## src/rtl/sync_fifo_pkg.sv

```systemverilog
// Shared helpers for sync_fifo: parameter sanity math and occupancy-count width.
// Optional level output is enabled by defining SYNC_FIFO_LEVEL_EN.
package sync_fifo_pkg;

  function automatic int unsigned clog2(input int unsigned value);
    int unsigned r;
    r = 0;
    while ((64'd1 << r) < 64'(value)) r++;
    return r;
  endfunction

  // The count must reach depth itself, so it needs one bit more than a pointer.
  function automatic int unsigned count_width(input int unsigned depth_log);
    return depth_log + 1;
  endfunction

endpackage

```

## src/rtl/sync_fifo_mem.sv

```systemverilog
// depth x width storage for sync_fifo: one synchronous write port, one asynchronous read port.
// Contents are intentionally not reset.
module sync_fifo_mem #(
  parameter int width     = 32,
  parameter int depth     = 4,
  parameter int depth_LOG = 2
) (
  input  logic                 clk,
  input  logic                 we_i,
  input  logic [depth_LOG-1:0] waddr_i,
  input  logic [width-1:0]     wdata_i,
  input  logic [depth_LOG-1:0] raddr_i,
  output logic [width-1:0]     rdata_o
);

  logic [width-1:0] mem_q [depth];

  always_ff @(posedge clk) begin
    if (we_i) mem_q[waddr_i] <= wdata_i;
  end

  assign rdata_o = mem_q[raddr_i];

endmodule

```

## src/rtl/sync_fifo.sv

```systemverilog
// Single-clock FIFO with FWFT or registered-read output; flags decode registered count only.
// Define SYNC_FIFO_LEVEL_EN to expose the occupancy count on level_o.
module sync_fifo
  import sync_fifo_pkg::*;
#(
  parameter int width     = 32,
  parameter int depth     = 4,
  parameter int depth_LOG = 2,
  parameter int FWFT      = 1
) (
  input  logic               clk,
  input  logic               rstn,
  input  logic               read_i,
  input  logic               write_i,
  input  logic [width-1:0]   data_i,
  output logic               full_o,
  output logic               empty_o,
`ifdef SYNC_FIFO_LEVEL_EN
  output logic [depth_LOG:0] level_o,
`endif
  output logic [width-1:0]   data_o
);

  localparam int unsigned CNT_W = count_width(depth_LOG);

  if (depth < 2 || clog2(depth) != depth_LOG || (1 << depth_LOG) != depth) begin : g_bad_param
    $error("sync_fifo: depth must be a power of two >= 2 with depth_LOG = log2(depth)");
  end

  logic [depth_LOG-1:0] wr_ptr_q, wr_ptr_d;
  logic [depth_LOG-1:0] rd_ptr_q, rd_ptr_d;
  logic [CNT_W-1:0]     count_q, count_d;
  logic [width-1:0]     rdata;
  logic                 wr_en, rd_en;

  assign full_o  = (count_q == CNT_W'(depth));
  assign empty_o = (count_q == '0);
  assign wr_en   = write_i & ~full_o;
  assign rd_en   = read_i & ~empty_o;

  always_comb begin
    wr_ptr_d = wr_ptr_q;
    rd_ptr_d = rd_ptr_q;
    count_d  = count_q;
    if (wr_en) wr_ptr_d = wr_ptr_q + depth_LOG'(1);
    if (rd_en) rd_ptr_d = rd_ptr_q + depth_LOG'(1);
    unique case ({wr_en, rd_en})
      2'b10:   count_d = count_q + CNT_W'(1);
      2'b01:   count_d = count_q - CNT_W'(1);
      default: count_d = count_q;
    endcase
  end

  always_ff @(posedge clk) begin
    if (!rstn) begin
      wr_ptr_q <= '0;
      rd_ptr_q <= '0;
      count_q  <= '0;
    end else begin
      wr_ptr_q <= wr_ptr_d;
      rd_ptr_q <= rd_ptr_d;
      count_q  <= count_d;
    end
  end

  sync_fifo_mem #(
    .width    (width),
    .depth    (depth),
    .depth_LOG(depth_LOG)
  ) u_mem (
    .clk    (clk),
    .we_i   (wr_en),
    .waddr_i(wr_ptr_q),
    .wdata_i(data_i),
    .raddr_i(rd_ptr_q),
    .rdata_o(rdata)
  );

  if (FWFT != 0) begin : g_fwft
    assign data_o = empty_o ? '0 : rdata;
  end else begin : g_reg
    logic [width-1:0] data_q;
    // Captures the head being popped, so the value lands one edge after the read.
    always_ff @(posedge clk) begin
      if (!rstn)      data_q <= '0;
      else if (rd_en) data_q <= rdata;
    end
    assign data_o = data_q;
  end

`ifdef SYNC_FIFO_LEVEL_EN
  assign level_o = count_q;
`endif

endmodule

```

## config.mk

```make
export PLATFORM = ihp-sg13g2
export DESIGN_NAME = sync_fifo
export DESIGN_NICKNAME = d
export VERILOG_FILES = /design/src/rtl/sync_fifo_pkg.sv /design/src/rtl/sync_fifo_mem.sv /design/src/rtl/sync_fifo.sv
export SDC_FILE = /design/constraint.sdc
export NUM_CORES = 1
export LEC_CHECK = 0
export ABC_CLOCK_PERIOD_IN_PS = 2000
export BUFFER_PORTS_ARGS = -buffer_cell sg13g2_buf_1
export CAP_MARGIN = 20
export CORE_ASPECT_RATIO = 0.6
export CORE_MARGIN = 20
export CORE_UTILIZATION = 41
export CTS_CLUSTER_SIZE = 7
export DETAILED_ROUTE_END_ITERATION = 6
export GPL_ROUTABILITY_DRIVEN = 0
export GPL_TIMING_DRIVEN = 0
export HOLD_SLACK_MARGIN = 0.15
export PLACE_DENSITY_LB_ADDON = 0.3
export SLEW_MARGIN = 10
export SYNTH_ARGS = -nofsm -noshare
export SYNTH_HDL_FRONTEND = slang
export SYNTH_SLANG_ARGS = --single-unit
```

## constraint.sdc

```tcl
create_clock -name clk -period 2 [get_ports clk]
set_clock_uncertainty 0.2 [all_clocks]
set_input_delay 0.2 -clock clk [delete_from_list [all_inputs] [get_ports clk]]
set_output_delay 0.2 -clock clk [all_outputs]
set_load 0.02 [all_outputs]
```

==> results of run 1 <==
through the flow:
step	power, mW	setup WS [ns]	util (%)
after CTS	10.60	0.0002433	63.58
after detailed placement	6.365	-0.1154	48.90
after global routing	11.04	0.002757	64.42
after global placement	6.275	0.3594	48.20
final	10.69	0.1014	64.42
after floorplan	6.024	0.5622	-
per-layer routing:
layer / vias to the layer above / share of wire [%] / routed length, um / global-route usage (%)
Metal5: - / 0 / 0 / 0
Metal2: 1959 / 52 / 12510 / 17.45
Metal1: 2388 / - / - / -
Metal4: 0 / 0.49 / 116 / 0
Metal3: 21 / 47 / 11230 / 12.81
synthesized netlist by cell type (all sizes together), types with 3 or more instances:
library cell | count | area share (%)
nor2 | 3 | 0.22
dfrbpq | 137 | 58
a21oi | 4 | 0.31
nand4 | 3 | 0.28
buf | 33 | 3.8
nand2 | 4 | 0.25
inv | 4 | 0.22
mux4 | 32 | 11
nor2b | 34 | 2.7
mux2 | 128 | 21
xnor2 | 5 | 0.63
nand3 | 5 | 0.39
and2 | 7 | 0.55
cell usage in the layout, fill, tap and decap left out:
master | Yosys | final
inv_1 | 2 | 11
or2_1 | 1 | 1
dlygate4sd3_1 | 0 | 153
nand3_1 | 5 | 5
mux4_1 | 32 | 32
buf_4 | 2 | 9
nor4_2 | 2 | 2
nand2b_1 | 1 | 1
a21oi_1 | 4 | 4
and2_1 | 7 | 7
dfrbpq_2 | 0 | 1
nor2_2 | 1 | 1
mux2_1 | 80 | 80
nand3b_1 | 1 | 1
nand4_1 | 3 | 3
a221oi_1 | 1 | 1
o21ai_1 | 2 | 2
inv_2 | 2 | 2
xnor2_1 | 5 | 5
mux2_2 | 48 | 48
nor3_1 | 2 | 2
buf_8 | 8 | 45
dfrbpq_1 | 137 | 136
buf_16 | 1 | 17
nor2b_1 | 34 | 34
tiehi | 1 | 137
buf_1 | 13 | 88
buf_2 | 9 | 16
nand2_1 | 4 | 4
nor2_1 | 2 | 2
sequential cells by signal, summed over array words and instances (netlist names), named ones only:
signal and count:
count_q 3, rd_ptr_q 2, u_mem.mem_q 128, wr_ptr_q 2
where the power goes:
group	internal, mW	switching (mW)
clock network	2.38	1.00
registers	4.84	0.268
logic	1.64	0.553
total	8.86	1.82
cells by family (layout without fill, tap and decap cells):
group | Yosys count | count (layout) | share of synthesized area (%)
AOI/OAI and AO/OA | 7 | 7 | 0.5969
other | 1 | 137 | 0.06283
xor gates and xnor gates | 5 | 5 | 0.6283
muxes | 160 | 160 | 31.42
buffers and inverters | 37 | 341 | 4.021
DFF | 137 | 137 | 58.11
and+or+nand+nor | 63 | 63 | 5.168
cell type report:
cell class | instances | area, um2
clock inverter | 9 | 48.99
inverter | 4 | 25.40
multi-input combinational | 235 | 4367
fill | 1233 | 9609
sequential | 137 | 6713
buffer | 31 | 440.9
tie | 137 | 994.3
clock buffer | 49 | 1504
timing repair buffer | 248 | 3300
repair_timing:
action,CTS,global route
setup endpoints to repair,74,27
gates resized for setup,23,5
setup buffers,2,1
hold buffers,140,13
hold endpoints to repair,137,13
pin swaps,2,0
gates cloned,0,0
worst paths after layout:
check,end,cells past startpoint
worst max-delay path,data_o[31],6
worst min-delay path,u_mem.mem_q[3][19],1
worst max register to register,u_mem.mem_q[3][3],10
worst min register to register,u_mem.mem_q[3][19],1
==> results.md, run 1 <==
- 70 I/O pins were placed.
- The wire-length estimate of the detail-placed layout is 16,130 um.
- The required time of the worst setup path is 1.60 ns.
- Setup repair after global routing left no endpoint under its margin.
- The initial antenna violation count is 0.
- The highest clock rate is 526.7 MHz.
- The total area inside the core boundary comes to 27,000 um2.
- The register-to-register setup slack is 0.13 ns.
- TritonCTS built the clock tree.
- Power spread over the standard cell area amounts to 614.4 nW/um2.
- The all-layer global routing usage is 7.444%.
- The maximum ir drop on the vdd rail is 7.683 mV.
- The mapped cell area is 11,550 um2.
- The filler-free cell count of the finished design is 850.
- After detailed routing, the total wire length is 23,860 um.
- For the pin with the worst max-slew slack, the measured transition is 0.3525 ns.
- The data arrival time of the worst path is 1.50 ns.
- The via total after detailed routing is 4,368.
- Synthesis instantiated 28 different standard cells from the library.
- After the last flow step, the layout net total stands at 879.
- The initial standard-cell utilization of the core is 42.77%.
- The worst setup path is launched from a flip-flop.
- Measured against its own limit, the worst slew margin works out to 85.94%.
- The library cell used as clock root buffer is buf_8.
- The total overflow left after global routing is 0.
- The clock network latency to the later pin of the worst-skew pair is 0.36 ns.
- The hold violation total from the final report came to 0.
- Once layout is done, the placed cells without fillers occupy 17,390 um2.
- Buffers inserted during clock tree synthesis total 49.
- For this run, the detailed router's first-pass iteration total came to 4.
- Compared with the post-synthesis result, the final layout area differs by 50.60%.
- The number of max-fanout violations in the final report came to 1.
- The mean instance size in the synthesized netlist is 28.17 um2.
- The antenna diode instance count is 0.
- The detailed router finished its first iteration with 135 violations.
- The synthesized instance count is 410.
- The startpoint identified for the worst hold timing path is u_mem.mem_q[3][19].
- The worst hold margin is 0.1450 ns.
- The number of slew-limit violations in the final report came to 0.
- The maximum number of buffers from clock root to sink is 3.
- The floorplan step defined a die boundary enclosing 43,640 um2.
- The setup TNS is 0 ns.
- The total number of H-tree levels is 5.
- The first global-routing pass estimated 36,550 um of wire.
- The startpoint identified for the worst register-to-register timing path is count_q[0].
- The worst stage delay on the critical path is 0.19 ns.
- The post-route antenna net violation count is 0.
- STA classifies the critical path endpoint as an output port.
- Across the run, the number of max-cap violations was 0.
- Along the worst path, the maximum fanout reaches 8.
- The classification of the worst-slack hold path is flip-flop to flip-flop.
- For this run, design rule violations remaining after detail routing come to 0.
- The slowest stage of the critical path is the buf_2 cell.
- The width of the chip is 256.7 um.
- The via count of the first global-routing pass came to 5,002.
- CTS saw 137 sinks.
- The run finished, with violations left.
- After clock tree synthesis, the clock-pin slew on the worst setup and hold paths is 0.02 ns.
- In this run the vertical extent of the chip is 170.0 um.
- In the synthesized netlist the dominant register cell turns out to be dfrbpq_1.
- The checks that failed: max-fanout violations.
- The worst path uses 94.93% of the clock period.
- After detailed routing, the average wire length per cell comes to 28.07 um.
- Walking the worst path, the cells encountered are buf_1, buf_2, buf_2, mux4_1, nor2b_1, buf_1.
- In this run the cell area measured after placement is 13,210 um2.
- The sequential element share of the synthesized area is 58.11%.
- In the routed layout, each cell is associated on average with a via count of 5.139.
- After detailed placement, the design holds a cell count of 638.
- The smallest clock period supported by the final layout is computed as 1.899 ns.
- The share of post-route cells with drive strength above 1 is 16.59%.
- The count of buffers inserted at the top-level ports is 66.
- The tap cell instance count is 0.
- The leakage power figure is 774.2 nW.
- The pin count of the biggest net entering global routing is 17.
- The cell family contributing the most delay on the critical path is buffers and inverters.
- Setup violations remaining at the end of the flow were counted as 0.
- The number of buffers and inverters on the critical path is 4.
- For this run, the number of Yosys warnings is 1.
- The placement row count is 33.
- The synthesis-stage register bit count is 137.
- The critical path is of the flip-flop to output port type.
(Power assumes the default switching activity.)
==> run 2: changes to the inputs <==
- CORE_UTILIZATION: 41 -> 58
==> run 2 against run 1 <==
  * The flow still finishes with violations (max-fanout violations)
  * Cell count decreased by 0.71%
  * Critical path depth increased by 3
  * First-iteration DRC count increased to 4.5 times the previous value
  * Final area decreased by 0.81%
==> results.md, run 2 (synthesis results as in run 1) <==
- The area enclosed by the die boundary is 33,170 um2 (-24%).
- The tap cell instance count is 0 (unchanged).
- The total CTS buffers is 49 (unchanged).
- The total number of H-tree levels is 5 (unchanged).
- The reported max-cap violation count is 0 (unchanged).
- The critical-path maximum fanout is 8 (unchanged).
- The checks that failed: max-fanout violations.
- The required time of the worst setup path is 2.05 ns (+0.45 ns).
- The internal power is 8.784 mW (-0.88%).
- The post-route minimum period is 1.989 ns (+0.09073 ns).
- The top cell types in the final layout, fill and taps aside, are 142 x dlygate4sd3_1, 137 x tiehi, 136 x dfrbpq_1.
- The library cell used as clock root buffer is buf_8.
- The half-perimeter wire length after detailed placement came to 15,520 um (-3.8%).
- The leakage power figure is 330.6 nW (-57%).
- The maximum number of buffers from clock root to sink is 3 (unchanged).
- The average detailed-routed wire length per instance is 38.63 um (+38%).
- The share of post-route cells with drive strength above 1 is 16.82% (+0.24 points).
- The initial antenna violation count is 0 (unchanged).
- The via total after detailed routing is 5,325 (+22%).
- The share of power burned in the clock network is 32.1% (+0.4 points).
- The worst hold margin is 0.1381 ns (-0.006932 ns).
- The final worst-path cycle share came to 99.47% (+4.5 points).
- The pin count of the biggest net entering global routing is 17 (unchanged).
- The register with the most flip-flops in the final layout is u_mem.mem_q.
- The post-route antenna net violation count is 0 (unchanged).
- The worst setup path is of the flip-flop to flip-flop kind.
- TritonCTS built the clock tree.
- The number of I/O pins is 70 (unchanged).
- The final setup violation count was 0 (unchanged).
- The area of the placeable core is 19,250 um2 (-29%).
- The total clock sinks came to 137 (unchanged).
- The Metal3 wirelength from detailed routing is 13,100 um (+17%).
- The highest clock rate is 502.7 MHz (-4.6%).
- The slew of the pin with the lowest slew margin is 0.3464 ns (-0.006022 ns).
- The number of flip-flops under the largest register name is 128 (unchanged).
- The hold violation total from the final report is 0 (unchanged).
- The number of detailed-routing iterations run before antenna repair is 4 (unchanged).
- The area of combinational cells with multiple inputs was 4376 um2 (+0.21%).
- The via density per instance is 6.309 (+23%).
- The flow ran to the end, but the final reports show violations.
- The element type at the critical path end is a flip-flop.
- The count of fill cells added during filler insertion is 448 (-64%).
- The height of the die is 149.3 um (-12%).
- The final worst slack came to 0.01065 ns (-0.09073 ns).
- The net switching fraction of the power is 20.07% (+3.0 points).
- The data arrival time of the worst path is 2.04 ns (+0.54 ns).
- The fraction of power consumed by combinational cells is 20.5% (about the same).
- The count of buffers inserted at the top-level ports is 66 (unchanged).
- The power density over cell area is 637.0 nW/um2 (+3.7%).
- The clock network latency to the later pin of the worst-skew pair came to 0.38 ns (+0.02 ns).
- The placement row count is 28 (-15%).
- The width of the chip is 222.2 um (-13%).
- The number of max-fanout violations in the final report is 1 (unchanged).
- The register area is 6713 um2 (unchanged).
- The sum of overflow across all layers after global routing is 0 (unchanged).
- The switching power is 2.205 mW (+21%).
- The proportion of power drawn by flip-flops and latches is 47.4% (-0.4 points).
- Relative to the synthesized area, the layout overhead comes to 49.37%.
- The element type at the critical path start is a flip-flop.
- The via count of the first global-routing pass is 5,502 (+10%).
- The clock slew seen by the registers of the worst setup and hold paths came to 0.03 ns (about the same).
- The number of DRC violations after detailed-routing iteration 0 was 604 (+350%).
- The post-detailed-route DRC marker count came to 0 (unchanged).
- The largest registers in the layout are u_mem.mem_q x128, count_q x3.
- The number of slew-limit violations in the final report is 0 (unchanged).
- The total wire length came to 32,610 um (+37%).
- The headroom to the max-slew limit was 86.18% (+0.24 points).
- The final net count is 873 (-0.68%).
- The maximum ir drop on the vdd rail is 8.932 mV (+16%).
- The antenna diode instance count is 0 (unchanged).
- The pre-CTS setup slack came to -0.07418 ns (+0.04122 ns).
- The wire length on Metal4 is 2373 um (+1900%).
- The wire length on Metal2 came to 17,090 um (+37%).
- The library cell used most frequently in the layout, excluding fill and tap cells, is dlygate4sd3_1.
- The wire length of the first global-routing pass is 44,870 um (+23%).
- The all-layer global routing usage is 12.42% (+5.0 points).
- The min-delay analysis places its worst path in the category flip-flop to flip-flop.
- The initial standard-cell utilization of the core is 59.99% (+17 points).
-- run 2: changes by cell type in the layout (fill, tap and decap cells not counted), sizes merged --
cell,delta
dlygate4sd3,-11
buf,+5
-- run 2: final cells by class --
cell class	count	share of cell area, %
Buffer	31	2.492
Sequential cell	137	38.91
Clock inverter	9	0.2839
Multi-Input combinational cell	235	25.37
Tie cell	137	5.763
Timing Repair Buffer	242	18.32
Inverter	4	0.1472
Clock buffer	49	8.718
-- run 2: path summary, 6_finish.rpt --
kind | end | from | cells past startpoint | slack, ns
setup / recovery | u_mem.mem_q[0][3] | count_q[1] | 9 | 0.01
hold / removal | u_mem.mem_q[0][16] | u_mem.mem_q[0][16] | 1 | 0.14
setup reg to reg | u_mem.mem_q[0][3] | count_q[1] | 9 | 0.01
hold reg to reg | u_mem.mem_q[0][16] | u_mem.mem_q[0][16] | 1 | 0.14
-- run 2: repair_timing --
item,in CTS,in global routing
setup endpoints to repair,73,103
hold buffers,141,1
setup buffers,5,3
hold endpoints to repair,137,1
gates resized for setup,11,17
pin swaps,2,1
-- run 2: critical path: stages (launching register included) --
cell and delay [ns]:
dfrbpq_1 0.20, buf_16 0.08, buf_2 0.12, nor2_2 0.13, a21oi_1 0.16, nand3_1 0.10
buf_1 0.17, buf_2 0.15, buf_1 0.30, mux2_1 0.25
-- run 2: layer usage --
metal	track usage (%)	vias up	part of all wire, %
Metal2	32.55	2657	52
Metal5	0	-	0.14
Metal3	17.96	311	40
Metal4	1.006	6	7.3
Metal1	-	2351	-
-- run 2: power by group through the flow --
stage	combinational (mW)	clock [mW]	sequential, mW
after floorplan	0.985	0	5.04
after global placement	1.14	0	5.12
after detailed placement	1.20	0	5.17
after CTS	2.07	3.39	5.11
after global routing	2.35	3.62	5.25
final	2.26	3.52	5.21
-- run 2: through the flow --
step                      instance area (um2)  utilization [%]  instances  setup TNS [ns]  power, mW
after floorplan                         12540                -        546               0      6.024
after global placement                  13020            67.60        612               0      6.258
after detailed placement                13210            68.58        638          -2.677      6.371
after CTS                               17160            89.13        842               0      10.58
after global routing                    17250            89.61        844         -0.4098      11.22
final                                   17250            89.61        844               0      10.99
==> run 3: changes to the inputs <==
- ABC_AREA: not set -> 1
- CORE_UTILIZATION: 58 -> 59
==> run 3 against run 2 <==
  * The flow finishes with violations (max-fanout violations, negative setup slack)
  * Maximum frequency shrank 2.8%
  * Die area up 2.7%
  * Register-to-register slack got worse by 0.06 ns
  * Non-clock buffer count rose by 70
  * Combinational power grew 83%
  * Cell count up 47%
  * Global-route usage increased by 4.5 points
  * Sequential share of layout area shrank 2.8 points
  * Critical path type unchanged
  * Largest power group unchanged
==> results.md, run 3 <==
- The run finished, with violations left.
- The checks that failed: max-fanout violations, negative setup slack.
- The placement row count came to 28 (unchanged).
- Traced cell by cell, the critical path runs through nor2_2, a21oi_2, nand3_1, buf_4, buf_8, buf_1, nand2_1, o21ai_1, dlygate4sd3_1.
- Tracing the worst setup path back leads to its startpoint at count_q[1].
- The power density over cell area is 702.4 nW/um2 (+10%).
- The antenna diode instance count is 0 (unchanged).
- The total number of H-tree levels is 5 (unchanged).
- The slew of the pin with the lowest slew margin is 0.3027 ns (-0.04377 ns).
- The min-delay analysis places its worst path in the category flip-flop to flip-flop.
- The final worst slack is -0.04631 ns (-0.05696 ns).
- The register area is 6711 um2 (about the same).
- The library cell used most frequently in the layout, excluding fill and tap cells, is dlygate4sd3_1.
- The synthesized instance count came to 755 (+84%).
- The element type at the critical path start is a flip-flop.
- The most flop-heavy register is u_mem.mem_q.
- The largest registers in the layout are u_mem.mem_q x128, count_q x3.
- The required time of the worst setup path is 2.06 ns (about the same).
- The leakage power figure was 304.5 nW (-7.9%).
- The setup TNS came to -0.2341 ns (-0.2341 ns).
- The worst flop-to-flop path startpoint is count_q[1].
- The height of the die is 151.2 um (+1.3%).
- The cell count of the worst reg-to-reg path is 9 (unchanged).
- The clock slew seen by the registers of the worst setup and hold paths came to 0.03 ns (about the same).
- The all-layer global routing usage came to 16.88% (+4.5 points).
- The yosys synthesis warning count is 1 (unchanged).
- The mean instance size in the synthesized netlist was 16.11 um2 (-43%).
- The logic depth of the worst setup path including buffers was 9 (unchanged).
- The post-detailed-route DRC marker count is 0 (unchanged).
- In the layout the commonest cells are 169 x dlygate4sd3_1, 162 x o21ai_1, 137 x nand2_1, 137 x dfrbpq_1, 137 x tiehi.
- The via density per instance is 7.077 (+12%).
- The count of distinct cell types in the synthesized netlist is 22 (-21%).
- The reported max-cap violation count is 0 (unchanged).
- The pin count of the biggest net entering global routing is 17 (unchanged).
- The mapped cell area is 12,160 um2 (+5.3%).
- The total buffers and inverters traversed by the critical path is 4 (-1).
- The proportion of power drawn by flip-flops and latches is 40.8% (-6.6 points).
- The worst hold margin came to 0.1971 ns (+0.05904 ns).
- The via count of the first global-routing pass is 8,058 (+46%).
- The highest clock rate was 488.7 MHz (-2.8%).
- The count of fill cells added during filler insertion was 304 (-32%).
- The hold violation total from the final report is 0 (unchanged).
- The total power after layout is 13.07 mW (+19%).
- The maximum number of buffers from clock root to sink is 3 (unchanged).
- The post-route antenna net violation count came to 0 (unchanged).
- The wire length on Metal4 is 9235 um (+290%).
- The sequential element share of the synthesized area is 55.19% (-2.9 points).
- The top cell family by delay on the critical path is buffers and inverters.
- The cell with the most instances after synthesis is o21ai_1.
- The number of I/O pins is 70 (unchanged).
- The share of post-route cells with drive strength above 1 was 10.88% (-5.9 points).
- The clock tree from TritonCTS is done.
- The half-perimeter wire length after detailed placement is 20,950 um (+35%).
- The headroom to the max-slew limit was 87.93% (+1.7 points).
- The area of the placeable core is 19,560 um2 (+1.6%).
- The largest total area in the synthesized netlist belongs to dfrbpq_1.
- The critical setup path kind is flip-flop to flip-flop.
- The number of max-fanout violations in the final report is 1 (unchanged).
- Counting instances in the post-synthesis netlist gives the leading cell types as 162 x o21ai_1, 138 x nand2_1, 137 x dfrbpq_1, 77 x inv_1, 67 x a21oi_1.
- The maximum ir drop on the vdd rail was 18.88 mV (+110%).
- The sum of overflow across all layers after global routing is 0 (unchanged).
- The clock network latency to the later pin of the worst-skew pair came to 0.39 ns (about the same).
- The synthesis-stage register bit count is 137 (unchanged).
- The critical-path maximum fanout is 8 (unchanged).
- The width of the chip was 225.3 um (+1.4%).
- The area growth from synthesis to layout is 53.04%.
- The prevailing post-synth register cell is dfrbpq_1.
- The register-to-register setup slack was -0.05 ns (-0.06 ns).
- The switching power was 3.807 mW (+73%).
- The area share of the largest cell type after synthesis is 55.19% (-2.9 points).
- The final net count is 1,270 (+45%).
- The net switching fraction of the power was 29.13% (+9.1 points).
- The worst stage delay on the critical path is 0.40 ns (+0.10 ns).
- The Metal3 wirelength from detailed routing is 19,880 um (+52%).
- The area enclosed by the die boundary was 34,070 um2 (+2.7%).
- The number of detailed-routing iterations run before antenna repair came to 5 (+1).
- The final worst-path cycle share is 102.3% (+2.8 points).
- STA classifies the critical path endpoint as a flip-flop.
- The via total after detailed routing is 8,783 (+65%).
- The internal power was 9.263 mW (+5.5%).
- The endpoint identified for the worst register-to-register timing path is u_mem.mem_q[2][21].
- The average detailed-routed wire length per instance is 39.91 um (+3.3%).
- The share of the core filled with cells is 95.15% (+5.5 points).
- The final setup violation count is 9 (+9).
- The area of combinational cells with multiple inputs was 4218 um2 (-3.6%).
- The tap cell instance count came to 0 (unchanged).
- The wire length of the first global-routing pass is 64,600 um (+44%).
- The data arrival time of the worst path is 2.10 ns (+0.06 ns).
- The share of power burned in the clock network is 27.6% (-4.5 points).
- The filler-free cell count of the finished design is 1,241 (+47%).
- The post-route minimum period is 2.046 ns (+0.05696 ns).
- The total clock sinks was 137 (unchanged).
- The initial standard-cell utilization of the core is 62.17% (+2.2 points).
- The total wire length is 49,530 um (+52%).
- The number of cells after detailed placement is 1,011 (+58%).
- The number of slew-limit violations in the final report is 0 (unchanged).
- The total CTS buffers was 49 (unchanged).
- The fraction of power consumed by combinational cells is 31.6% (+11 points).
- The initial antenna violation count is 0 (unchanged).
- The wire length on Metal2 is 19,700 um (+15%).
- The number of flip-flops under the largest register name is 128 (unchanged).
- The count of buffers inserted at the top-level ports is 69 (+4.5%).
- The tree is rooted in a buf_8.
- The number of DRC violations after detailed-routing iteration 0 is 1,472 (+140%).
- The worst setup path endpoint is u_mem.mem_q[2][21].
- The slowest stage of the critical path belongs to the cell dlygate4sd3_1.
- By area the synthesized netlist is led by dfrbpq_1 55%, o21ai_1 12%, nand2_1 8.2%.
==> run 3: metal layers <==
metal	track usage, %	part of all wire (%)	vias to the layer above
Metal1	-	-	3397
Metal2	40.86	40	4086
Metal3	24.54	40	1215
Metal4	3.830	19	85
Metal5	0.4443	1.4	-
==> run 3: metrics by stage <==
step,instance area [um2],setup WS (ns)
2_1_floorplan,13150,0.8323
3_3_place_gp,13650,0.5537
3_5_place_dp,14020,0.1931
4_1_cts,18380,0.004713
5_1_grt,18610,-0.1011
6_report,18610,-0.04631
==> run 3: area by class of cell <==
class                           instances  area share (%)
Buffer                                 51           4.572
Clock buffer                           49           8.082
Clock inverter                          9          0.2632
Inverter                               78           2.301
Multi-Input combinational cell        488           22.67
Sequential cell                       137           36.06
Tie cell                              137           5.343
Timing Repair Buffer                  292           20.71
==> run 3: cell families after synthesis <==
logic type | share of synthesized area, %
other | 0.05968
AO/OA/AOI/OAI | 17.20
buffers and inverters | 10.22
flip-flops | 55.19
XOR/XNOR | 0.2387
AND/OR/NAND/NOR | 17.08
==> run 3: timing repair <==
item / CTS / global route
gates cloned: 0 / 0
hold endpoints to repair: 137 / 0
setup buffers: 0 / 3
setup endpoints to repair: 27 / 70
pin swaps: 0 / 7
hold buffers: 169 / 0
gates resized for setup: 18 / 47
==> run 3: power groups by stage <==
stage	Sequential [mW]	Clock, mW	Combinational (mW)
detailed placement	5.26	0	2.20
global placement	5.22	0	2.04
floorplan	5.17	0	1.48
finish	5.34	3.61	4.13
CTS	5.18	3.40	3.38
global route	5.36	3.66	4.28
==> run 3: how the worst min path moves through the flow <==
stage	from	to	cells after the start
after global routing	rd_ptr_q[1]	flip-flop	2
after CTS	count_q[1]	count_q[1]	2
after global placement	u_mem.mem_q[1][24]	u_mem.mem_q[1][24]	2
after floorplan	u_mem.mem_q[1][10]	u_mem.mem_q[1][10]	2
final	rd_ptr_q[1]	flip-flop	2
after detailed placement	u_mem.mem_q[1][7]	u_mem.mem_q[1][7]	2
==> run 3: worst min-delay path: cells and delay by family, from the launching register on <==
| kind | cells | cell delay [ns] |
|---|---|---|
| flops | 1 | 0.18 |
| simple gates | 2 | 0.17 |
